The PDK used here is IHP SG13G2 with a modified .lib file: the timing, capacitance and power values were changed, while the .lef, .gds and wire RC files are unchanged. All results below are for the modified .lib, and differ from what the original PDK gives.

--- src/rtl/multi_signed.sv ---
// Two-stage pipelined signed multiplier. Stage 1 registers the operands and
// stage 2 registers the radix-4 Booth product of those operands.
module multi_signed #(
   parameter int width = 10
) (
   input  logic                 clk,
   input  logic                 rst_n,
   input  logic                 in_valid,
   input  logic [width-1:0]     A,
   input  logic [width-1:0]     B,
   output logic                 out_valid,
   output logic [2*width-1:0]   P
);

   localparam int          PW  = 2 * width;
   localparam int unsigned NPP = (width + 1) / 2;
   localparam int          BW  = 2 * NPP;
   localparam logic [PW-1:0] ONE = {{(PW-1){1'b0}}, 1'b1};

   logic [width-1:0] a_q, a_d;
   logic [width-1:0] b_q, b_d;
   logic             s1_valid_q, s1_valid_d;
   logic             out_valid_q, out_valid_d;
   logic [PW-1:0]    p_q, p_d;
   logic [PW-1:0]    prod;

   // B is sign-extended to an even width so odd widths recode cleanly.
   // -2X is formed as (~X + 1) << 1.
   always_comb begin : booth
      logic [PW-1:0] a_ext;
      logic [PW-1:0] neg_a;
      logic [PW-1:0] pp;
      logic [BW:0]   b_rec;
      a_ext = PW'($signed(a_q));
      neg_a = ~a_ext + ONE;
      b_rec = {BW'($signed(b_q)), 1'b0};
      pp    = '0;
      prod  = '0;
      for (int unsigned i = 0; i < NPP; i++) begin
         case (b_rec[2*i +: 3])
            3'b001, 3'b010: pp = a_ext;
            3'b011:         pp = a_ext << 1;
            3'b100:         pp = neg_a << 1;
            3'b101, 3'b110: pp = neg_a;
            default:        pp = '0;
         endcase
         prod = prod + (pp << (2 * i));
      end
   end

   always_comb begin
      a_d         = a_q;
      b_d         = b_q;
      if (in_valid) begin
         a_d = A;
         b_d = B;
      end
      s1_valid_d  = in_valid;
      out_valid_d = s1_valid_q;
      p_d         = s1_valid_q ? prod : p_q;
   end

   always_ff @(posedge clk or negedge rst_n) begin
      if (!rst_n) begin
         a_q         <= '0;
         b_q         <= '0;
         s1_valid_q  <= 1'b0;
         out_valid_q <= 1'b0;
         p_q         <= '0;
      end else begin
         a_q         <= a_d;
         b_q         <= b_d;
         s1_valid_q  <= s1_valid_d;
         out_valid_q <= out_valid_d;
         p_q         <= p_d;
      end
   end

   assign out_valid = out_valid_q;
   assign P         = p_q;

endmodule

--- config.mk ---
export PLATFORM = ihp-sg13g2
export DESIGN_NAME = multi_signed
export DESIGN_NICKNAME = d
export VERILOG_FILES = /design/src/rtl/multi_signed.sv
export SDC_FILE = /design/constraint.sdc
export NUM_CORES = 1
export LEC_CHECK = 0
export ABC_AREA = 0
export ABC_CLOCK_PERIOD_IN_PS = 6600
export BUFFER_PORTS_ARGS = -buffer_cell sg13g2_buf_2
export CELL_PAD_IN_SITES_DETAIL_PLACEMENT = 0
export CELL_PAD_IN_SITES_GLOBAL_PLACEMENT = 1
export CORE_ASPECT_RATIO = 1.4
export CORE_MARGIN = 20
export CORE_UTILIZATION = 45
export CTS_BUF_LIST = sg13g2_buf_8
export CTS_CLUSTER_SIZE = 7
export DETAILED_ROUTE_END_ITERATION = 10
export GPL_ROUTABILITY_DRIVEN = 0
export HOLD_SLACK_MARGIN = 0.02
export LIB_FILES = /design/modified/sg13g2_stdcell_typ_1p20V_25C.lib
export PLACE_DENSITY = 0.89
export RECOVER_POWER = 25
export SKIP_CTS_REPAIR_TIMING = 1
export SYNTH_ARGS = -nofsm -noshare
export SYNTH_HDL_FRONTEND = slang
export SYNTH_SLANG_ARGS = --single-unit
--- constraint.sdc ---
create_clock -name clk -period 6.6 [get_ports clk]
set_input_delay 0.33 -clock clk [delete_from_list [all_inputs] [get_ports clk]]
set_output_delay 0.33 -clock clk [all_outputs]
set_load 0.01 [all_outputs]
--- ihp-sg13g2_excerpts/config.mk ---
# Excerpt of ihp-sg13g2/config.mk
# The design's config.mk overrides what is set with ?=.
export DONT_USE_CELLS += \
sg13g2_lgcp_1 \
sg13g2_sighold \
sg13g2_slgcp_1 \
sg13g2_dfrbp_2
export IO_PLACER_V ?= Metal2
export IO_PLACER_H ?= Metal3
export CORE_MARGIN ?= 17.5
export PLACE_DENSITY ?= 0.65
export MIN_ROUTING_LAYER    ?= Metal2
export MAX_ROUTING_LAYER    ?= Metal5
--- ihp-sg13g2_excerpts/tech.lef ---
# Excerpt of ihp-sg13g2/lef/sg13g2_tech.lef
LAYER Metal2
  TYPE ROUTING ;
  DIRECTION VERTICAL ;
  PITCH 0.48 ;
  WIDTH 0.20 ;
END Metal2
LAYER Metal3
  TYPE ROUTING ;
  DIRECTION HORIZONTAL ;
  PITCH 0.42 ;
  WIDTH 0.20 ;
END Metal3
LAYER Metal4
  TYPE ROUTING ;
  DIRECTION VERTICAL ;
  PITCH 0.48 ;
  WIDTH 0.20 ;
END Metal4
LAYER Metal5
  TYPE ROUTING ;
  DIRECTION HORIZONTAL ;
  PITCH 0.42 ;
  WIDTH 0.20 ;
END Metal5
# Excerpt of ihp-sg13g2/lef/sg13g2_stdcell.lef
SITE CoreSite
  CLASS CORE ;
  SIZE 0.48 BY 3.78 ;
END CoreSite
--- ihp-sg13g2_excerpts/setRC.tcl ---
# Excerpt of ihp-sg13g2/setRC.tcl
# kohm/um and pF/um, for estimates until the routed wires are extracted.
set_layer_rc -layer Metal2 -resistance 2.53519E-03 -capacitance 1.69121E-04
set_layer_rc -layer Metal3 -resistance 1.54329E-03 -capacitance 1.82832E-04
set_layer_rc -layer Metal4 -resistance 6.31424E-04 -capacitance 1.66454E-04
set_layer_rc -layer Metal5 -resistance 6.84051E-04 -capacitance 8.57431E-05
set_wire_rc -signal -resistance 2.07259E-03 -capacitance 1.73072E-04
set_wire_rc -clock -resistance 2.48603E-03 -capacitance 1.44812E-04
--- ihp-sg13g2_excerpts/modified/cells.lib ---
/* Modified .lib (not the original IHP SG13G2 values) */
/* An excerpt, not the whole library; the values are the modified ones that the flow read. Cells:
   for some kinds of gate, the type with the most instances after synthesis (run 1). It also covers
   part of the worst setup path after layout (run 1). Some of that path's arcs have their delay
   table, with only the index points near the path's slews and loads. Where several tables fit an
   arc's edges, the slowest sets its delay; tables that set no delay on this path are left out. The
   other tables are samples, cut to their first index points. Other cells, attributes and tables are
   omitted. */
/* /design/modified/sg13g2_stdcell_typ_1p20V_25C.lib (modified) */
library (sg13g2_stdcell_typ_1p20V_25C) {
  delay_model : table_lookup;
  capacitive_load_unit (1,pf);
  leakage_power_unit : "1pW";
  time_unit : "1ns";
  voltage_unit : "1V";
  nom_voltage : 1.2;
  power_lut_template (POWER_7x7ds1) {
    variable_1 : input_transition_time;
    variable_2 : total_output_net_capacitance;
  }
  lu_table_template (TIMING_DELAY_7x7ds1) {
    variable_1 : input_net_transition;
    variable_2 : total_output_net_capacitance;
  }
  power_lut_template (passive_POWER_7x1ds1) {
    variable_1 : input_transition_time;
  }
  cell (sg13g2_a21oi_1) {
    area : 9.072;
    cell_leakage_power : 170.571;
    pin (Y) {
      direction : "output";
      function : "!((A1*A2)+B1)";
    }
    pin (A1) {
      direction : "input";
      capacitance : 0.00364684;
    }
    pin (A2) {
      direction : "input";
      capacitance : 0.00368988;
    }
    pin (B1) {
      direction : "input";
      capacitance : 0.00348273;
    }
  }
  cell (sg13g2_a221oi_1) {
    area : 14.5152;
    pin (Y) {
      direction : "output";
      function : "!((A1*A2)+(B1*B2)+C1)";
      timing () {
        related_pin : "B2";
        timing_sense : negative_unate;
        timing_type : combinational;
        when : "(A1 * !A2 * B1 * !C1)";
        cell_fall (TIMING_DELAY_7x7ds1) {
          index_1 ("0.0966, 0.174, 0.3294");
          index_2 ("0.001, 0.0234");
          values ( \
            "0.0680058, 0.154802", \
            "0.0853612, 0.182517", \
            "0.109968, 0.228423" \
          );
        }
      }
    }
    pin (A1) {
      direction : "input";
      capacitance : 0.00358953;
    }
    pin (A2) {
      direction : "input";
      capacitance : 0.00363299;
    }
    pin (B1) {
      direction : "input";
      capacitance : 0.00353868;
    }
    pin (B2) {
      direction : "input";
      capacitance : 0.00365491;
    }
    pin (C1) {
      direction : "input";
      capacitance : 0.00345564;
    }
  }
  cell (sg13g2_and2_1) {
    area : 9.072;
    cell_leakage_power : 125.225;
    pin (X) {
      direction : "output";
      function : "(A*B)";
      timing () {
        related_pin : "A";
        timing_sense : positive_unate;
        timing_type : combinational;
        cell_fall (TIMING_DELAY_7x7ds1) {
          index_1 ("0.0186, 0.0966, 0.174");
          index_2 ("0.001, 0.0234, 0.039");
          values ( \
            "0.069348, 0.138127, 0.181083", \
            "0.110623, 0.181116, 0.224246", \
            "0.136349, 0.208813, 0.252198" \
          );
        }
      }
    }
    pin (A) {
      direction : "input";
      capacitance : 0.00300022;
    }
    pin (B) {
      direction : "input";
      capacitance : 0.00299262;
    }
  }
  cell (sg13g2_buf_1) {
    area : 7.2576;
    cell_leakage_power : 112.523;
    pin (X) {
      direction : "output";
      function : "A";
      timing () {
        related_pin : "A";
        timing_sense : positive_unate;
        timing_type : combinational;
        cell_fall (TIMING_DELAY_7x7ds1) {
          index_1 ("0.0186, 0.0966, 0.174");
          index_2 ("0.001, 0.0234, 0.039, 0.0648");
          values ( \
            "0.0679808, 0.139179, 0.184178, 0.258217", \
            "0.110271, 0.183355, 0.22844, 0.302537", \
            "0.135993, 0.210869, 0.256093, 0.330388" \
          );
        }
      }
    }
    pin (A) {
      direction : "input";
      capacitance : 0.00217285;
    }
  }
  cell (sg13g2_dfrbpq_1) {
    area : 48.9888;
    cell_leakage_power : 357.361;
    pin (Q) {
      direction : "output";
      function : "IQ";
      timing () {
        related_pin : "CLK";
        timing_sense : non_unate;
        timing_type : rising_edge;
        cell_fall (TIMING_DELAY_7x7ds1) {
          index_1 ("0.0186, 0.0966, 0.174");
          index_2 ("0.001, 0.0234, 0.039");
          values ( \
            "0.240685, 0.326224, 0.38022", \
            "0.299355, 0.385091, 0.439301", \
            "0.338796, 0.424487, 0.478638" \
          );
        }
      }
    }
    pin (CLK) {
      direction : "input";
      capacitance : 0.0026312;
      internal_power () {
        rise_power (passive_POWER_7x1ds1) {
          index_1 ("0.0186, 0.0966, 0.174");
          values ( \
            "0.0156865, 0.0151379, 0.0151754" \
          );
        }
      }
    }
    pin (D) {
      direction : "input";
      capacitance : 0.00134864;
    }
    pin (RESET_B) {
      direction : "input";
      capacitance : 0.00483233;
    }
    ff (IQ,IQN) {
      clear : "RESET_B'";
      clocked_on : "CLK";
      next_state : "D";
    }
  }
  cell (sg13g2_inv_1) {
    area : 5.4432;
    cell_leakage_power : 51.6626;
    pin (Y) {
      direction : "output";
      function : "!(A)";
      timing () {
        related_pin : "A";
        timing_sense : negative_unate;
        timing_type : combinational;
        cell_rise (TIMING_DELAY_7x7ds1) {
          index_1 ("0.0186, 0.0966");
          index_2 ("0.001, 0.0234");
          values ( \
            "0.0281736, 0.116309", \
            "0.0545718, 0.174509" \
          );
        }
      }
    }
    pin (A) {
      direction : "input";
      capacitance : 0.00341227;
    }
  }
  cell (sg13g2_mux2_1) {
    area : 18.144;
    cell_leakage_power : 317.777;
    pin (X) {
      direction : "output";
      function : "(!S*A0)+(S*A1)";
      timing () {
        related_pin : "A1";
        timing_sense : positive_unate;
        timing_type : combinational;
        cell_fall (TIMING_DELAY_7x7ds1) {
          index_1 ("0.0186, 0.0966");
          index_2 ("0.001, 0.0234");
          values ( \
            "0.14549, 0.257652", \
            "0.193013, 0.306656" \
          );
        }
      }
    }
    pin (A0) {
      direction : "input";
      capacitance : 0.00330885;
    }
    pin (A1) {
      direction : "input";
      capacitance : 0.00343269;
    }
    pin (S) {
      direction : "input";
      capacitance : 0.00600987;
    }
  }
  cell (sg13g2_nand2_1) {
    area : 7.2576;
    cell_leakage_power : 105.619;
    pin (Y) {
      direction : "output";
      function : "!(A*B)";
      timing () {
        related_pin : "A";
        timing_sense : negative_unate;
        timing_type : combinational;
        cell_rise (TIMING_DELAY_7x7ds1) {
          index_1 ("0.0186, 0.0966, 0.174");
          index_2 ("0.001, 0.0234");
          values ( \
            "0.0206734, 0.0790429", \
            "0.0397721, 0.117857", \
            "0.0493032, 0.14861" \
          );
        }
      }
    }
    pin (A) {
      direction : "input";
      capacitance : 0.00383829;
    }
    pin (B) {
      direction : "input";
      capacitance : 0.0039609;
    }
  }
  cell (sg13g2_nor2_1) {
    area : 7.2576;
    cell_leakage_power : 90.3866;
    pin (Y) {
      direction : "output";
      function : "!(A+B)";
    }
    pin (A) {
      direction : "input";
      capacitance : 0.00413532;
    }
    pin (B) {
      direction : "input";
      capacitance : 0.00396992;
    }
  }
  cell (sg13g2_nor4_2) {
    area : 21.7728;
    pin (Y) {
      direction : "output";
      function : "!(A+B+C+D)";
      timing () {
        related_pin : "B";
        timing_sense : negative_unate;
        timing_type : combinational;
        cell_fall (TIMING_DELAY_7x7ds1) {
          index_1 ("0.0966, 0.174");
          index_2 ("0.001, 0.0468, 0.078");
          values ( \
            "0.0735088, 0.159436, 0.204634", \
            "0.0966214, 0.204567, 0.25669" \
          );
        }
      }
    }
    pin (A) {
      direction : "input";
      capacitance : 0.00783208;
    }
    pin (B) {
      direction : "input";
      capacitance : 0.00777534;
    }
    pin (C) {
      direction : "input";
      capacitance : 0.007714;
    }
    pin (D) {
      direction : "input";
      capacitance : 0.0075262;
    }
  }
  cell (sg13g2_o21ai_1) {
    area : 9.072;
    cell_leakage_power : 127.906;
    pin (Y) {
      direction : "output";
      function : "!((A1+A2)*B1)";
      timing () {
        related_pin : "A2";
        timing_sense : negative_unate;
        timing_type : combinational;
        cell_rise (TIMING_DELAY_7x7ds1) {
          index_1 ("0.0186, 0.0966");
          index_2 ("0.001, 0.0234");
          values ( \
            "0.0497112, 0.183909", \
            "0.0747128, 0.214193" \
          );
        }
      }
      internal_power () {
        related_pin : "B1";
        rise_power (POWER_7x7ds1) {
          index_1 ("0.0186, 0.0966, 0.174");
          index_2 ("0.001, 0.0234");
          values ( \
            "0.00331419, 0.00431921", \
            "0.00301405, 0.00385732", \
            "0.00330422, 0.00357423" \
          );
        }
      }
    }
    pin (A1) {
      direction : "input";
      capacitance : 0.00350641;
    }
    pin (A2) {
      direction : "input";
      capacitance : 0.00347422;
    }
    pin (B1) {
      direction : "input";
      capacitance : 0.00333802;
    }
  }
  cell (sg13g2_or2_1) {
    area : 9.072;
    cell_leakage_power : 89.6181;
    pin (X) {
      direction : "output";
      function : "(A+B)";
    }
    pin (A) {
      direction : "input";
      capacitance : 0.00224656;
    }
    pin (B) {
      direction : "input";
      capacitance : 0.00209038;
    }
  }
  cell (sg13g2_or3_1) {
    area : 12.7008;
    pin (X) {
      direction : "output";
      function : "(A+B+C)";
      timing () {
        related_pin : "B";
        timing_sense : positive_unate;
        timing_type : combinational;
        cell_fall (TIMING_DELAY_7x7ds1) {
          index_1 ("0.0186, 0.0966");
          index_2 ("0.001, 0.0234");
          values ( \
            "0.174226, 0.276208", \
            "0.21253, 0.314877" \
          );
        }
      }
    }
    pin (A) {
      direction : "input";
      capacitance : 0.00236075;
    }
    pin (B) {
      direction : "input";
      capacitance : 0.00230014;
    }
    pin (C) {
      direction : "input";
      capacitance : 0.0021868;
    }
  }
  cell (sg13g2_xnor2_1) {
    area : 14.5152;
    cell_leakage_power : 144.128;
    pin (Y) {
      direction : "output";
      function : "!(A^B)";
      timing () {
        related_pin : "A";
        timing_sense : positive_unate;
        timing_type : combinational;
        when : "B";
        cell_rise (TIMING_DELAY_7x7ds1) {
          index_1 ("0.0186, 0.0966, 0.174");
          index_2 ("0.001, 0.0234");
          values ( \
            "0.0721956, 0.139494", \
            "0.102871, 0.171144", \
            "0.123854, 0.193227" \
          );
        }
      }
      timing () {
        related_pin : "A";
        timing_sense : non_unate;
        timing_type : combinational;
        cell_rise (TIMING_DELAY_7x7ds1) {
          index_1 ("0.0186, 0.0966, 0.174, 0.3294");
          index_2 ("0.001, 0.0234, 0.039");
          values ( \
            "0.0538521, 0.184551, 0.273584", \
            "0.0811184, 0.216397, 0.30579", \
            "0.0980567, 0.243903, 0.334069", \
            "0.120661, 0.292557, 0.388514" \
          );
        }
      }
      internal_power () {
        related_pin : "B";
        rise_power (POWER_7x7ds1) {
          index_1 ("0.0186, 0.0966, 0.174");
          index_2 ("0.001, 0.0234");
          values ( \
            "0.0139207, 0.0138628", \
            "0.0133306, 0.0136065", \
            "0.0133403, 0.0136309" \
          );
        }
      }
    }
    pin (A) {
      direction : "input";
      capacitance : 0.00567801;
    }
    pin (B) {
      direction : "input";
      capacitance : 0.00513919;
    }
  }
}
# results with the modified .lib
---- Cells and area after synthesis (run 1), for the excerpt's cell types ----
cells by type
  cell type         count  area of all instances (um^2)
  o21ai_1           152    1378.9
  nand2_1           102    740.3
  nor2_1            90     653.2
  a21oi_1           82     743.9
  buf_1             74     537.1
  xnor2_1           63     914.5
  a221oi_1          49     711.2
  dfrbpq_1          42     2057.5
  and2_1            41     372.0
  inv_1             27     147.0
  or2_1             25     226.8
  or3_1             17     215.9
  mux2_1            13     235.9
  nor4_2            6      130.6
  other types (23)  317    3582.6
  all cells         1100   12647.4

---- Slew, load and delay along the final worst setup path (run 1) ----
With extracted wires. A load is pins plus wire; the timer also models wire resistance, so a delay can differ from the table's value at that load.
launch
  kind .................................... flip-flop to flip-flop
  launch clock arrival .................... 0.2463 ns
arc by arc
  cell type  arc     transitions  wire delay to the input (ns)  input slew (ns)  fanout  load (pF)  arc delay (ns)  arrival at the output (ns)
  dfrbpq_1   CLK->Q  rise->fall   0.0000                        0.0462           2       0.0113     0.3007          0.5470
  buf_1      A->X    fall->fall   0.0000                        0.0672           8       0.0373     0.2064          0.7535
  or4_1      A->X    fall->fall   0.0001                        0.1556           4       0.0210     0.4144          1.1679
  buf_1      A->X    fall->fall   0.0004                        0.1424           8       0.0534     0.2852          1.4535
  nor2_1     A->Y    fall->rise   0.0018                        0.2196           8       0.0450     0.4550          1.9103
  a221oi_1   A2->Y   rise->fall   0.0004                        0.4685           2       0.0124     0.2104          2.1211
  or4_1      A->X    fall->fall   0.0001                        0.1439           3       0.0211     0.4109          2.5321
  and2_1     A->X    fall->fall   0.0003                        0.1419           1       0.0040     0.1352          2.6676
  mux2_1     A1->X   fall->fall   0.0000                        0.0332           1       0.0061     0.1797          2.8474
  xnor2_1    A->Y    fall->rise   0.0000                        0.0643           3       0.0145     0.1504          2.9978
  xnor2_1    A->Y    rise->rise   0.0001                        0.1556           1       0.0058     0.1338          3.1316
  xnor2_1    B->Y    rise->rise   0.0000                        0.0910           5       0.0218     0.2012          3.3329
  a221oi_1   A2->Y   rise->fall   0.0002                        0.2075           1       0.0048     0.1191          3.4522
  o21ai_1    A1->Y   fall->rise   0.0000                        0.0865           3       0.0138     0.1556          3.6079
  and4_2     A->X    rise->rise   0.0001                        0.1437           4       0.0252     0.3003          3.9083
  nor4_2     B->Y    rise->fall   0.0004                        0.1047           1       0.0045     0.0827          3.9914
  o21ai_1    A2->Y   fall->rise   0.0000                        0.0849           4       0.0187     0.1804          4.1719
  a221oi_1   B2->Y   rise->fall   0.0002                        0.1821           2       0.0121     0.1351          4.3071
  and2_1     A->X    fall->fall   0.0002                        0.0998           1       0.0039     0.1208          4.4280
  or3_1      B->X    fall->fall   0.0000                        0.0308           1       0.0018     0.1837          4.6118
end of the path
  arrival time ............................ 4.6118 ns
  required time ........................... 6.6577 ns
  setup slack ............................. 2.0459 ns

# results with the modified .lib
==> metrics.log, run 1 <==
INFO  metric status = completed
INFO  metric route.detailed.vias_per_inst = between 7 and 8
INFO  metric syn_nets = about 1,100
INFO  metric hold-worst-slack = 267.2 ps
INFO  metric drc = 0
INFO  metric dpl_worst_slack = ~2100 ps
INFO  metric groute.usage.overall = 0.09403
INFO  metric nWellTaps = 0
INFO  metric worstPathCellList = buf_1, or4_1, buf_1, nor2_1, a221oi_1, or4_1, and2_1, mux2_1, xnor2_1, xnor2_1, xnor2_1, a221oi_1, o21ai_1, and4_2, nor4_2, o21ai_1, a221oi_1, and2_1, or3_1
INFO  metric flop_to_flop_setup_slack = between 2000 and 2500 ps
INFO  metric finClkSkew = 9.431 ps
INFO  metric floorplan.core_area = around 27,000 µm²
INFO  metric peakVddDrop = 3.232 mV
INFO  metric power_density = between 150 and 200 nW/µm²
INFO  metric worst_setup_hold_path_clk_slew = roughly 50 ps
INFO  metric die-height = about 240 µm
INFO  metric power.share.combinational = 0.613
INFO  metric critPathTopFamily = simple AND/OR/NAND/NOR gates
INFO  metric maximum_number_of_pins_on_one_net_before_global_route_repair = 9
INFO  metric dr_total_vias = 8,215
INFO  metric power_leakage = 0.7158 µW
INFO  metric numClockSinks = 42
INFO  metric cts_root_buf = sg13g2_buf_8
INFO  metric period_minus_slack = between 4000 and 5000 ps
INFO  metric yosys-top-cells-count = sg13g2_o21ai_1 (152), sg13g2_nand2_1 (102), sg13g2_nor2_1 (90)
INFO  metric share_clk_of_total_power = 0.109
INFO  metric min_path_cells = 3
INFO  metric swShare = 0.3354
INFO  metric internal_power = ~1500 µW
INFO  metric number_of_antenna_violations_at_the_first_check_in_global_routing = 0
INFO  metric slew_viol_final = 0
INFO  metric slew-limit-headroom = 0.7755
INFO  metric drtAntennaViolNets = 0
INFO  metric timing.final.hold_violations = 0
INFO  metric synth.cell_area = between 10,000 and 15,000 µm²
INFO  metric max_freq = 0.2196 GHz
INFO  metric hold_path.class = input port to flip-flop
INFO  metric arrival_time_of_data_at_the_critical_path_endpoint = 4610 ps
INFO  metric post_synth_num_cell_types = 37
INFO  metric rr_worst_depth = 19
INFO  metric timing.max_cap.violations = 0
INFO  metric start_util = 0.4649
INFO  metric design.final.nets = 1,176
INFO  metric timing.critical_path.slowest_cell_delay = between 400 and 500 ps
INFO  metric floorplan.die_area = between 40,000 and 50,000 µm²
INFO  metric timing.rr.start = a_q[2]$_DFFE_PN0P_
INFO  metric fp-row-count = slightly above 50
INFO  metric drt_wl_total = about 30,000 µm
INFO  metric yosysWarnings = 1
INFO  metric wire_per_inst = approximately 26 µm
INFO  metric synth.most_common_cell = sg13g2_o21ai_1
INFO  metric finalSetupTns = 0 ps
INFO  metric min_period_over_period = 0.6900
INFO  metric h-tree-depth = 3
INFO  metric timing.critical_path.slowest_stage_cell = sg13g2_nor2_1
INFO  metric drtPass1Iterations = 5
INFO  metric switching_pwr = slightly below 800 µW
INFO  metric drt_first_iter_violations = about 540
INFO  metric gate_count_post_synth = 1,100
INFO  metric path_class = flip-flop to flip-flop
INFO  metric synth_flop_cell = sg13g2_dfrbpq_1
INFO  metric totalPowerFinal = roughly 2300 µW
INFO  metric syn_avg_cell_area = between 10 and 15 µm²
INFO  metric worstPathRequired = between 6000 and 7000 ps
INFO  metric worstSetupStartpointType = flip-flop
INFO  metric cts.path.max_buffers = 2
INFO  metric post-dp-hpwl = 25,000 µm
INFO  metric synth.top_cell.area_share = 0.1627
INFO  metric critical_path_buf_inv_count = 2
INFO  metric finalSetupViolCount = 0
INFO  metric num_io_pins = 44
INFO  metric timing.rr.end = P[19]$_DFFE_PN0P_
INFO  metric port_buffers = 43
INFO  metric timing.hold.worst_endpoint = a_q[0]$_DFFE_PN0P_
INFO  metric synthTopCellsByArea = sg13g2_dfrbpq_1 (16%), sg13g2_o21ai_1 (11%), sg13g2_xnor2_1 (7.2%), sg13g2_a21oi_1 (5.9%), sg13g2_nand2_1 (5.9%)
INFO  metric postSynthRegisterBits = between 40 and 50
INFO  metric wire_length_of_the_first_global_routing_pass = approximately 49,000 µm
INFO  metric drv_fanout = 0
INFO  metric synth_seq_area_share = 0.1627
INFO  metric drive_above_1_share = 0.05532
INFO  metric final_util = 0.4799
INFO  metric finalWorstSetupSlack = just over 2000 ps
INFO  metric insertedDiodeCount = 0
INFO  metric grt_setup_unrepaired = no
INFO  metric timing.critical_path.to_type = flip-flop
INFO  metric cts_made_buffers = 9
INFO  metric area_growth = 3.227%
INFO  metric worst-path-stages = 19
INFO  metric grt_pass1_vias = just under 8,000
INFO  metric globalRoute.totalOverflow = 0
INFO  metric synthDominantAreaCellType = sg13g2_dfrbpq_1
INFO  metric clk_latency = approximately 250 ps
INFO  metric max_slew.worst_pin.slew = ~560 ps
INFO  metric hp-start = A[0]
INFO  metric tritoncts = done
INFO  metric horizontal_die_dimension = between 150 and 200 µm
INFO  metric critical_path.max_fanout = 8
INFO  metric seq_power_share = 0.279
==> state kept, by name, summed over array words and instances, names as in the netlist <==
| name | count |
|---|---|
| b_q | 10 |
| out_valid | 1 |
| out_valid_d | 1 |
| P | 20 |
| a_q | 10 |
==> per-layer routing <==
metal,GRT usage,up-vias,wire length [µm],share of wire
Metal5,0,-,62,0.0020
Metal3,0.1380,450,12710,0.42
Metal1,-,4050,-,-
Metal4,0.01042,7,3303,0.11
Metal2,0.2405,3708,14460,0.47
==> placed cells by master (no fill, tap or decap), drive strengths merged, types with 22 or more instances in the layout <==
cell type	instances
xnor2	63
a21o	35
o21ai	152
nand2b	37
nor2	92
buf	162
a21oi	82
or2	25
nor3	34
a22oi	22
nand2	105
nand3	39
dfrbpq	42
and2	41
inv	33
a221oi	49
==> through the flow <==
step                area [µm²]  cells
detailed placement       12820   1142
global placement         12820   1142
finish                   13060   1157
floorplan                12650   1100
global route             13060   1157
CTS                      13060   1157
==> power by group through the flow <==
stage                     Clock, µW  Combinational [µW]  Sequential [µW]
final                           253                1430              649
after global routing            269                1550              656
after CTS                       258                1420              651
after detailed placement          0                1420              656
after global placement            0                1400              656
after floorplan                   0                1220              656
==> worst max path at each step <==
stage | start | endpoint | slack (ps)
4_1_cts | a_q[2]$_DFFE_PN0P_ | P[19]$_DFFE_PN0P_ | 2100
3_5_place_dp | a_q[2]$_DFFE_PN0P_ | P[19]$_DFFE_PN0P_ | 2140
2_1_floorplan | a_q[2]$_DFFE_PN0P_ | P[19]$_DFFE_PN0P_ | 2860
6_report | a_q[2]$_DFFE_PN0P_ | P[19]$_DFFE_PN0P_ | 2050
5_1_grt | a_q[2]$_DFFE_PN0P_ | P[19]$_DFFE_PN0P_ | 1710
3_3_place_gp | a_q[2]$_DFFE_PN0P_ | P[19]$_DFFE_PN0P_ | 2210
==> worst register-to-register path, stage by stage (launching register included) <==
cell and delay (ps):
sg13g2_dfrbpq_1 300, sg13g2_buf_1 210, sg13g2_or4_1 410, sg13g2_buf_1 290
sg13g2_nor2_1 460, sg13g2_a221oi_1 210, sg13g2_or4_1 410, sg13g2_and2_1 140
sg13g2_mux2_1 180, sg13g2_xnor2_1 150, sg13g2_xnor2_1 130, sg13g2_xnor2_1 200
sg13g2_a221oi_1 120, sg13g2_o21ai_1 160, sg13g2_and4_2 300, sg13g2_nor4_2 80
sg13g2_o21ai_1 180, sg13g2_a221oi_1 140, sg13g2_and2_1 120, sg13g2_or3_1 180
==> cell type report <==
cell class	count	area (µm²)
Clock buffer	9	212.3
Sequential cell	42	2058
Multi-Input combinational cell	920	9424
Timing Repair Buffer	153	1183
Clock inverter	6	32.66
Fill cell	1792	14150
Inverter	27	147.0
==> kinds of logic after synthesis <==
| group | count (synthesis) | synth area share |
|---|---|---|
| buffers and inverters | 138 | 0.09225 |
| XOR/XNOR | 83 | 0.09526 |
| multiplexers | 14 | 0.02166 |
| AND/OR/NAND/NOR | 483 | 0.3500 |
| flip-flops | 42 | 0.1627 |
| AO/OA/AOI/OAI | 340 | 0.2781 |
Power figures use the tool's default switching activity.
==> run 2, diff against run 1 <==
--- a/config.mk
+++ b/config.mk
@@ -6,7 +6,7 @@
 export NUM_CORES = 1
 export LEC_CHECK = 0
 export ABC_AREA = 0
-export ABC_CLOCK_PERIOD_IN_PS = 6600
+export ABC_CLOCK_PERIOD_IN_PS = 4400
 export BUFFER_PORTS_ARGS = -buffer_cell sg13g2_buf_2
 export CELL_PAD_IN_SITES_DETAIL_PLACEMENT = 0
 export CELL_PAD_IN_SITES_GLOBAL_PLACEMENT = 1
==> constraint.sdc (replaced) <==
create_clock -name clk -period 4.4 [get_ports clk]
set_input_delay 0.22 -clock clk [delete_from_list [all_inputs] [get_ports clk]]
set_output_delay 0.22 -clock clk [all_outputs]
set_load 0.01 [all_outputs]
# results with the modified .lib
==> metrics.log, run 2 (synthesis gave the netlist of run 1 again) <==
INFO  metric status = completed (unchanged)
INFO  metric finalSetupTns = 0 ps (unchanged)
INFO  metric drt_first_iter_violations = 753 (was 537)
INFO  metric design.final.nets = 1,213 (was 1,176)
INFO  metric timing.critical_path.to_type = flip-flop (unchanged)
INFO  metric power_leakage = 0.7062 µW (was 0.7158 µW)
INFO  metric hold-worst-slack = 159.1 ps (was 267.2 ps)
INFO  metric area_growth = 5.781% (was 3.227%)
INFO  metric numClockSinks = 42 (unchanged)
INFO  metric wire_length_of_the_first_global_routing_pass = 48,850 µm (was 48,550 µm)
INFO  metric path_class = flip-flop to flip-flop (unchanged)
INFO  metric timing.final.hold_violations = 0 (unchanged)
INFO  metric dr_wl_metal3 = 12,810 µm (was 12,710 µm)
INFO  metric num_io_pins = 44 (unchanged)
INFO  metric route.detailed.vias_per_inst = 6.990 (was 7.100)
INFO  metric start_util = 0.4649 (unchanged)
INFO  metric max_ffs_per_register = 20 (unchanged)
INFO  metric cts_root_buf = sg13g2_buf_8 (unchanged)
INFO  metric final_util = 0.4918 (was 0.4799)
INFO  metric drtAntennaViolNets = 0 (unchanged)
INFO  metric cts.path.max_buffers = 2 (unchanged)
INFO  metric globalRoute.totalOverflow = 0 (unchanged)
INFO  metric grt_pass1_vias = 7,589 (was 7,683)
INFO  metric post-dp-hpwl = 25,610 µm (was 25,000 µm)
INFO  metric instances_no_fill = 1,194 (was 1,157)
INFO  metric drv_fanout = 0 (unchanged)
INFO  metric h-tree-depth = 3 (unchanged)
INFO  metric slew-limit-headroom = 0.8068 (was 0.7755)
INFO  metric grt_setup_unrepaired = no (unchanged)
INFO  metric hold_path.class = input port to flip-flop (unchanged)
INFO  metric cts_made_buffers = 9 (unchanged)
INFO  metric critPathTopFamily = simple AND/OR/NAND/NOR gates (unchanged)
INFO  metric max_freq = 0.2429 GHz (was 0.2196 GHz)
INFO  metric finalSetupViolCount = 0 (unchanged)
INFO  metric wl_metal4 = 3121 µm (was 3303 µm)
INFO  metric max_slew.worst_pin.slew = 484.5 ps (was 563.0 ps)
INFO  metric layout.cells.most_common_list = sg13g2_o21ai_1 (152), sg13g2_buf_1 (136), sg13g2_nand2_1 (102) (was sg13g2_o21ai_1 (152), sg13g2_buf_1 (113), sg13g2_nand2_1 (102))
INFO  metric slew_viol_final = 0 (unchanged)
INFO  metric worstPathRequired = 4450 ps (was 6660 ps)
INFO  metric place.detailed.instances = 1,168 (was 1,142)
INFO  metric finalWorstSetupSlack = 283.3 ps (was 2046 ps)
INFO  metric wire_per_inst = 26.22 µm (was 26.39 µm)
INFO  metric number_of_antenna_violations_at_the_first_check_in_global_routing = 0 (unchanged)
INFO  metric maximum_number_of_pins_on_one_net_before_global_route_repair = 9 (unchanged)
INFO  metric drc = 0 (unchanged)
INFO  metric die-height = 238.4 µm (unchanged)
INFO  metric floorplan.die_area = 43,310 µm² (unchanged)
INFO  metric power_density = 264.1 nW/µm² (was 178.4 nW/µm²)
INFO  metric drt_wl_total = 31,310 µm (was 30,530 µm)
INFO  metric dr_total_vias = 8,346 (was 8,215)
INFO  metric timing.max_cap.violations = 0 (unchanged)
INFO  metric mostFrequentLayoutCell = sg13g2_o21ai_1 (unchanged)
INFO  metric min_period_over_period = 0.9356 (was 0.6900)
INFO  metric nWellTaps = 0 (unchanged)
INFO  metric timing.critical_path.slowest_cell_delay = 400 ps (was 460 ps)
INFO  metric worst_setup_hold_path_clk_slew = 50 ps (about the same)
INFO  metric groute.usage.overall = 0.09529 (was 0.09403)
INFO  metric drive_above_1_share = 0.06700 (was 0.05532)
INFO  metric peakVddDrop = 5.489 mV (was 3.232 mV)
INFO  metric dpl_worst_slack = 257.0 ps (was 2138 ps)
INFO  metric critical_path_buf_inv_count = 1 (was 2)
INFO  metric clk_latency = 240 ps (was 250 ps)
INFO  metric arrival_time_of_data_at_the_critical_path_endpoint = 4170 ps (was 4610 ps)
INFO  metric period_minus_slack = 4117 ps (was 4554 ps)
INFO  metric worstSetupStartpointType = flip-flop (unchanged)
INFO  metric worstPathCellList = nor4_2, buf_2, nand2_2, a21o_1, or4_1, and2_1, mux2_1, xnor2_1, xnor2_1, xnor2_1, a221oi_1, o21ai_1, and4_2, nor4_2, o21ai_1, a221oi_1, and2_1, or3_1 (was buf_1, or4_1, buf_1, nor2_1, a221oi_1, or4_1, and2_1, mux2_1, xnor2_1, xnor2_1, xnor2_1, a221oi_1, o21ai_1, and4_2, nor4_2, o21ai_1, a221oi_1, and2_1, or3_1)
INFO  metric fp-row-count = 51 (unchanged)
INFO  metric tritoncts = done (unchanged)
INFO  metric port_buffers = 43 (unchanged)
INFO  metric drtPass1Iterations = 5 (unchanged)
INFO  metric insertedDiodeCount = 0 (unchanged)
INFO  metric floorplan.core_area = 27,210 µm² (unchanged)
INFO  metric timing.critical_path.slowest_stage_cell = sg13g2_dfrbpq_1 (was sg13g2_nor2_1)
INFO  metric metal2_length = 15,250 µm (was 14,460 µm)
INFO  metric horizontal_die_dimension = 181.7 µm (unchanged)
INFO  metric finClkSkew = 8.638 ps (was 9.431 ps)
INFO  metric critical_path.max_fanout = 8 (unchanged)
INFO  metric critical-path-top-cell-by-count = sg13g2_xnor2_1
run 2: cell type report:
type	instances	area (µm²)
Clock inverter	6	32.66
Fill cell	1750	13830
Timing Repair Buffer	190	1497
Clock buffer	9	212.3
Multi-Input combinational cell	920	9431
Sequential cell	42	2059
Inverter	27	147.0
run 2: tightest hold or removal path, delay by kind of cell:
family          cells  cell delay, ps
simple gates        1              30
buf+inv             1              70
compound gates      1              30
run 2: worst paths after layout:
| path | startpoint | end | slack, ps | depth (start not counted) |
|---|---|---|---|---|
| worst max-delay path | a_q[2]$_DFFE_PN0P_ | P[19]$_DFFE_PN0P_ | 280 | 18 |
| worst min-delay path | B[5] | b_q[5]$_DFFE_PN0P_ | 160 | 3 |
| worst max register to register | a_q[2]$_DFFE_PN0P_ | P[19]$_DFFE_PN0P_ | 280 | 18 |
| worst min register to register | P[13]$_DFFE_PN0P_ | P[13]$_DFFE_PN0P_ | 410 | 2 |
| max in group asynchronous | rst_n | P[1]$_DFFE_PN0P_ | 2780 | 4 |
| min in group asynchronous | rst_n | b_q[6]$_DFFE_PN0P_ | 610 | 1 |
run 2: per-layer routing:
| metal | up-vias | track usage | share of wire |
|---|---|---|---|
| Metal4 | 13 | 0.004904 | 0.10 |
| Metal1 | 4121 | - | - |
| Metal5 | - | 0 | 0.0040 |
| Metal2 | 3774 | 0.2509 | 0.49 |
| Metal3 | 438 | 0.1386 | 0.41 |
run 2: where the power goes:
part           switching, µW  internal [µW]
logic                   1020           1150
clock network            119            262
registers               45.0            934
run 2: through the flow:
stage | area [µm²] | total power (µW)
final | 13380 | 3534
after global routing | 13380 | 3752
after CTS | 13270 | 3519
after detailed placement | 13020 | 3129
after global placement | 13020 | 3099
after floorplan | 12650 | 2819
==> run 3, diff against run 2 <==
--- a/config.mk
+++ b/config.mk
@@ -6,20 +6,20 @@
 export NUM_CORES = 1
 export LEC_CHECK = 0
 export ABC_AREA = 0
-export ABC_CLOCK_PERIOD_IN_PS = 4400
+export ABC_CLOCK_PERIOD_IN_PS = 3550
 export BUFFER_PORTS_ARGS = -buffer_cell sg13g2_buf_2
 export CELL_PAD_IN_SITES_DETAIL_PLACEMENT = 0
 export CELL_PAD_IN_SITES_GLOBAL_PLACEMENT = 1
 export CORE_ASPECT_RATIO = 1.4
 export CORE_MARGIN = 20
-export CORE_UTILIZATION = 45
+export CORE_UTILIZATION = 44
 export CTS_BUF_LIST = sg13g2_buf_8
 export CTS_CLUSTER_SIZE = 7
 export DETAILED_ROUTE_END_ITERATION = 10
 export GPL_ROUTABILITY_DRIVEN = 0
 export HOLD_SLACK_MARGIN = 0.02
 export LIB_FILES = /design/modified/sg13g2_stdcell_typ_1p20V_25C.lib
-export PLACE_DENSITY = 0.89
+export PLACE_DENSITY = 0.9
 export RECOVER_POWER = 25
 export SKIP_CTS_REPAIR_TIMING = 1
 export SYNTH_ARGS = -nofsm -noshare
==> constraint.sdc (replaced) <==
create_clock -name clk -period 3.55 [get_ports clk]
set_input_delay 0.1775 -clock clk [delete_from_list [all_inputs] [get_ports clk]]
set_output_delay 0.1775 -clock clk [all_outputs]
set_load 0.01 [all_outputs]
# results with the modified .lib
==> metrics.log, run 3 (synthesis gave the netlist of run 1 again) <==
INFO  metric drv_fanout = 0 (unchanged)
INFO  metric timing.rr.end = P[19]$_DFFE_PN0P_ (unchanged)
INFO  metric worstPathCellList = buf_8, nor4_2, buf_8, nand2_2, a21o_1, or4_1, and2_1, mux2_1, xnor2_1, xnor2_1, xnor2_1, a221oi_1, o21ai_1, and4_2, nor4_2, o21ai_1, a221oi_1, and2_1, or3_1 (was nor4_2, buf_2, nand2_2, a21o_1, or4_1, and2_1, mux2_1, xnor2_1, xnor2_1, xnor2_1, a221oi_1, o21ai_1, and4_2, nor4_2, o21ai_1, a221oi_1, and2_1, or3_1)
INFO  metric rr_worst_depth = 19 (was 18)
INFO  metric slew-limit-headroom = 0.8187 (was 0.8068)
INFO  metric dpl-instance-area = 14,650 µm² (was 13,020 µm²)
INFO  metric min_path_cells = 3 (unchanged)
INFO  metric nWellTaps = 0 (unchanged)
INFO  metric hold_path.class = input port to flip-flop (unchanged)
INFO  metric critical-path-top-cell-by-count = sg13g2_xnor2_1 (unchanged)
INFO  metric dpl_worst_slack = -121.2 ps (was 257.0 ps)
INFO  metric maximum_number_of_pins_on_one_net_before_global_route_repair = 9 (unchanged)
INFO  metric max_slew.worst_pin.slew = 454.6 ps (was 484.5 ps)
INFO  metric violations = negative setup slack
INFO  metric timing.critical_path.to_type = flip-flop (unchanged)
INFO  metric insertedDiodeCount = 0 (unchanged)
INFO  metric finalSetupViolCount = 5 (was 0)
INFO  metric dr_total_vias = 9,081 (was 8,346)
INFO  metric cts.path.max_buffers = 2 (unchanged)
INFO  metric globalRoute.totalOverflow = 0 (unchanged)
INFO  metric worstSetupStartpointType = flip-flop (unchanged)
INFO  metric final_area = 15,240 µm² (was 13,380 µm²)
INFO  metric post-dp-hpwl = 27,460 µm (was 25,610 µm)
INFO  metric peakVddDrop = 6.233 mV (was 5.489 mV)
INFO  metric port_buffers = 43 (unchanged)
INFO  metric clk_latency = 250 ps (was 240 ps)
INFO  metric drt_wl_total = 32,990 µm (was 31,310 µm)
INFO  metric h-tree-depth = 3 (unchanged)
INFO  metric seq_power_share = 0.247 (was 0.277)
INFO  metric status = finished with violations (was completed)
INFO  metric timing.rr.start = a_q[3]$_DFFE_PN0P_ (was a_q[2]$_DFFE_PN0P_)
INFO  metric path_class = flip-flop to flip-flop (unchanged)
INFO  metric grt_pass1_vias = 8,038 (was 7,589)
INFO  metric finalWorstSetupSlack = -136.0 ps (was 283.3 ps)
INFO  metric power.share.combinational = 0.655 (was 0.615)
INFO  metric drt_first_iter_violations = 806 (was 753)
INFO  metric drive_above_1_share = 0.1016 (was 0.06700)
INFO  metric horizontal_die_dimension = 183.3 µm (was 181.7 µm)
INFO  metric die-height = 240.6 µm (was 238.4 µm)
INFO  metric groute.usage.overall = 0.09852 (was 0.09529)
INFO  metric share_clk_of_total_power = 0.098 (was 0.108)
INFO  metric timing.critical_path.slowest_cell_delay = 320 ps (was 400 ps)
INFO  metric wire_length_of_the_first_global_routing_pass = 51,150 µm (was 48,850 µm)
INFO  metric max_ffs_per_register = 20 (unchanged)
INFO  metric timing.hold.worst_endpoint = a_q[5]$_DFFE_PN0P_ (was b_q[5]$_DFFE_PN0P_)
INFO  metric internal_power = 3304 µW (was 2347 µW)
INFO  metric power_leakage = 0.6937 µW (was 0.7062 µW)
INFO  metric totalPowerFinal = 4872 µW (was 3534 µW)
INFO  metric slew_viol_final = 0 (unchanged)
INFO  metric swShare = 0.3217 (was 0.3357)
INFO  metric drtAntennaViolNets = 0 (unchanged)
INFO  metric mostFrequentLayoutCell = sg13g2_buf_1 (was sg13g2_o21ai_1)
INFO  metric numClockSinks = 42 (unchanged)
INFO  metric finClkSkew = 15.43 ps (was 8.638 ps)
INFO  metric fillerInstances = 1,734 (was 1,750)
INFO  metric tritoncts = done (unchanged)
INFO  metric floorplan.core_area = 28,120 µm² (was 27,210 µm²)
INFO  metric worstPathRequired = 3600 ps (was 4450 ps)
INFO  metric max_freq = 0.2713 GHz (was 0.2429 GHz)
INFO  metric worst_setup_hold_path_clk_slew = 50 ps (about the same)
INFO  metric fp-row-count = 52 (was 51)
INFO  metric number_of_antenna_violations_at_the_first_check_in_global_routing = 0 (unchanged)
INFO  metric design.final.nets = 1,415 (was 1,213)
INFO  metric flop_to_flop_setup_slack = -140 ps (was 280 ps)
INFO  metric period_minus_slack = 3686 ps (was 4117 ps)
INFO  metric hp-start = A[5] (was B[5])
INFO  metric timing.critical_path.slowest_stage_cell = sg13g2_or4_1 (was sg13g2_dfrbpq_1)
INFO  metric area_growth = 20.47% (was 5.781%)
INFO  metric power_density = 319.7 nW/µm² (was 264.1 nW/µm²)
INFO  metric grt_setup_unrepaired = yes (was no)
INFO  metric floorplan.die_area = 44,100 µm² (was 43,310 µm²)
INFO  metric timing.max_cap.violations = 0 (unchanged)
INFO  metric start_util = 0.4499 (was 0.4649)
INFO  metric cts_made_buffers = 9 (unchanged)
INFO  metric num_io_pins = 44 (unchanged)
INFO  metric cts_root_buf = sg13g2_buf_8 (unchanged)
INFO  metric min_period_over_period = 1.038 (was 0.9356)
INFO  metric drtPass1Iterations = 5 (unchanged)
INFO  metric wire_per_inst = 23.61 µm (was 26.22 µm)
INFO  metric arrival_time_of_data_at_the_critical_path_endpoint = 3740 ps (was 4170 ps)
INFO  metric layout.cells.most_common_list = sg13g2_buf_1 (287), sg13g2_o21ai_1 (152), sg13g2_nand2_1 (101) (was sg13g2_o21ai_1 (152), sg13g2_buf_1 (136), sg13g2_nand2_1 (102))
INFO  metric switching_pwr = 1567 µW (was 1186 µW)
INFO  metric timing.final.hold_violations = 0 (unchanged)
INFO  metric critical_path.max_fanout = 7 (was 8)
INFO  metric route.detailed.vias_per_inst = 6.500 (was 6.990)
INFO  metric drc = 0 (unchanged)
[run 3: cell count changes in the layout (fill, tap and decap cells not counted), moves of 2 or more]
cell	delta
sg13g2_buf_1	+151
sg13g2_and4_2	+2
sg13g2_buf_4	+8
sg13g2_nor2_2	+3
sg13g2_dfrbpq_1	-2
sg13g2_dfrbpq_2	+2
sg13g2_buf_2	+30
sg13g2_nor2_1	-3
sg13g2_buf_8	+12
sg13g2_and4_1	-2
[run 3: critical path: cells and delay by family, from the launching register on]
family          cells  cell delay, ps
compound gates      5             720
xor+xnor            3             440
buf+inv             2             330
flops               1             310
mux                 1             180
simple gates        8            1510
[run 3: metal layers]
layer,vias to the layer above,routed length (µm),global-route usage
Metal5,-,56,0
Metal4,10,4034,0.01279
Metal3,547,12510,0.1333
Metal2,3988,16390,0.2647
Metal1,4536,-,-
[run 3: worst max-delay path by stage]
stage / depth (start not counted) / startpoint / end / slack (ps)
after floorplan: 19 / a_q[1]$_DFFE_PN0P_ / P[19]$_DFFE_PN0P_ / -20
after global placement: 18 / a_q[4]$_DFFE_PN0P_ / P[19]$_DFFE_PN0P_ / -50
after detailed placement: 19 / b_q[1]$_DFFE_PN0P_ / P[19]$_DFFE_PN0P_ / -120
after CTS: 19 / b_q[1]$_DFFE_PN0P_ / P[19]$_DFFE_PN0P_ / -150
after global routing: 19 / a_q[3]$_DFFE_PN0P_ / P[19]$_DFFE_PN0P_ / -370
final: 19 / a_q[3]$_DFFE_PN0P_ / P[19]$_DFFE_PN0P_ / -140
[run 3: cell type report]
| type | instances | area (µm²) | share of cell area |
|---|---|---|---|
| Inverter | 27 | 147.0 | 0.009645 |
| Clock inverter | 7 | 38.10 | 0.002501 |
| Sequential cell | 42 | 2063 | 0.1354 |
| Multi-Input combinational cell | 920 | 9468 | 0.6213 |
| Timing Repair Buffer | 392 | 3309 | 0.2172 |
| Clock buffer | 9 | 212.3 | 0.01393 |
[run 3: stage by stage]
| stage | cells | hold slack, ps | util | setup TNS [ps] |
|---|---|---|---|---|
| after global placement | 1356 | 371.4 | 0.5210 | -57.49 |
| after floorplan | 1100 | 227.8 | - | -18.34 |
| after global routing | 1397 | 80.60 | 0.5419 | -1646 |
| final | 1397 | 111.7 | 0.5419 | -483.2 |
| after CTS | 1372 | 97.46 | 0.5299 | -515.7 |
| after detailed placement | 1356 | 377.2 | 0.5210 | -375.2 |
[run 3: power by group through the flow]
stage | combinational, µW | sequential [µW] | clock [µW]
after floorplan | 2280 | 1220 | 0
after global placement | 3020 | 1220 | 0
after detailed placement | 3080 | 1220 | 0
after CTS | 3090 | 1210 | 485
after global routing | 3440 | 1220 | 506
final | 3190 | 1200 | 476
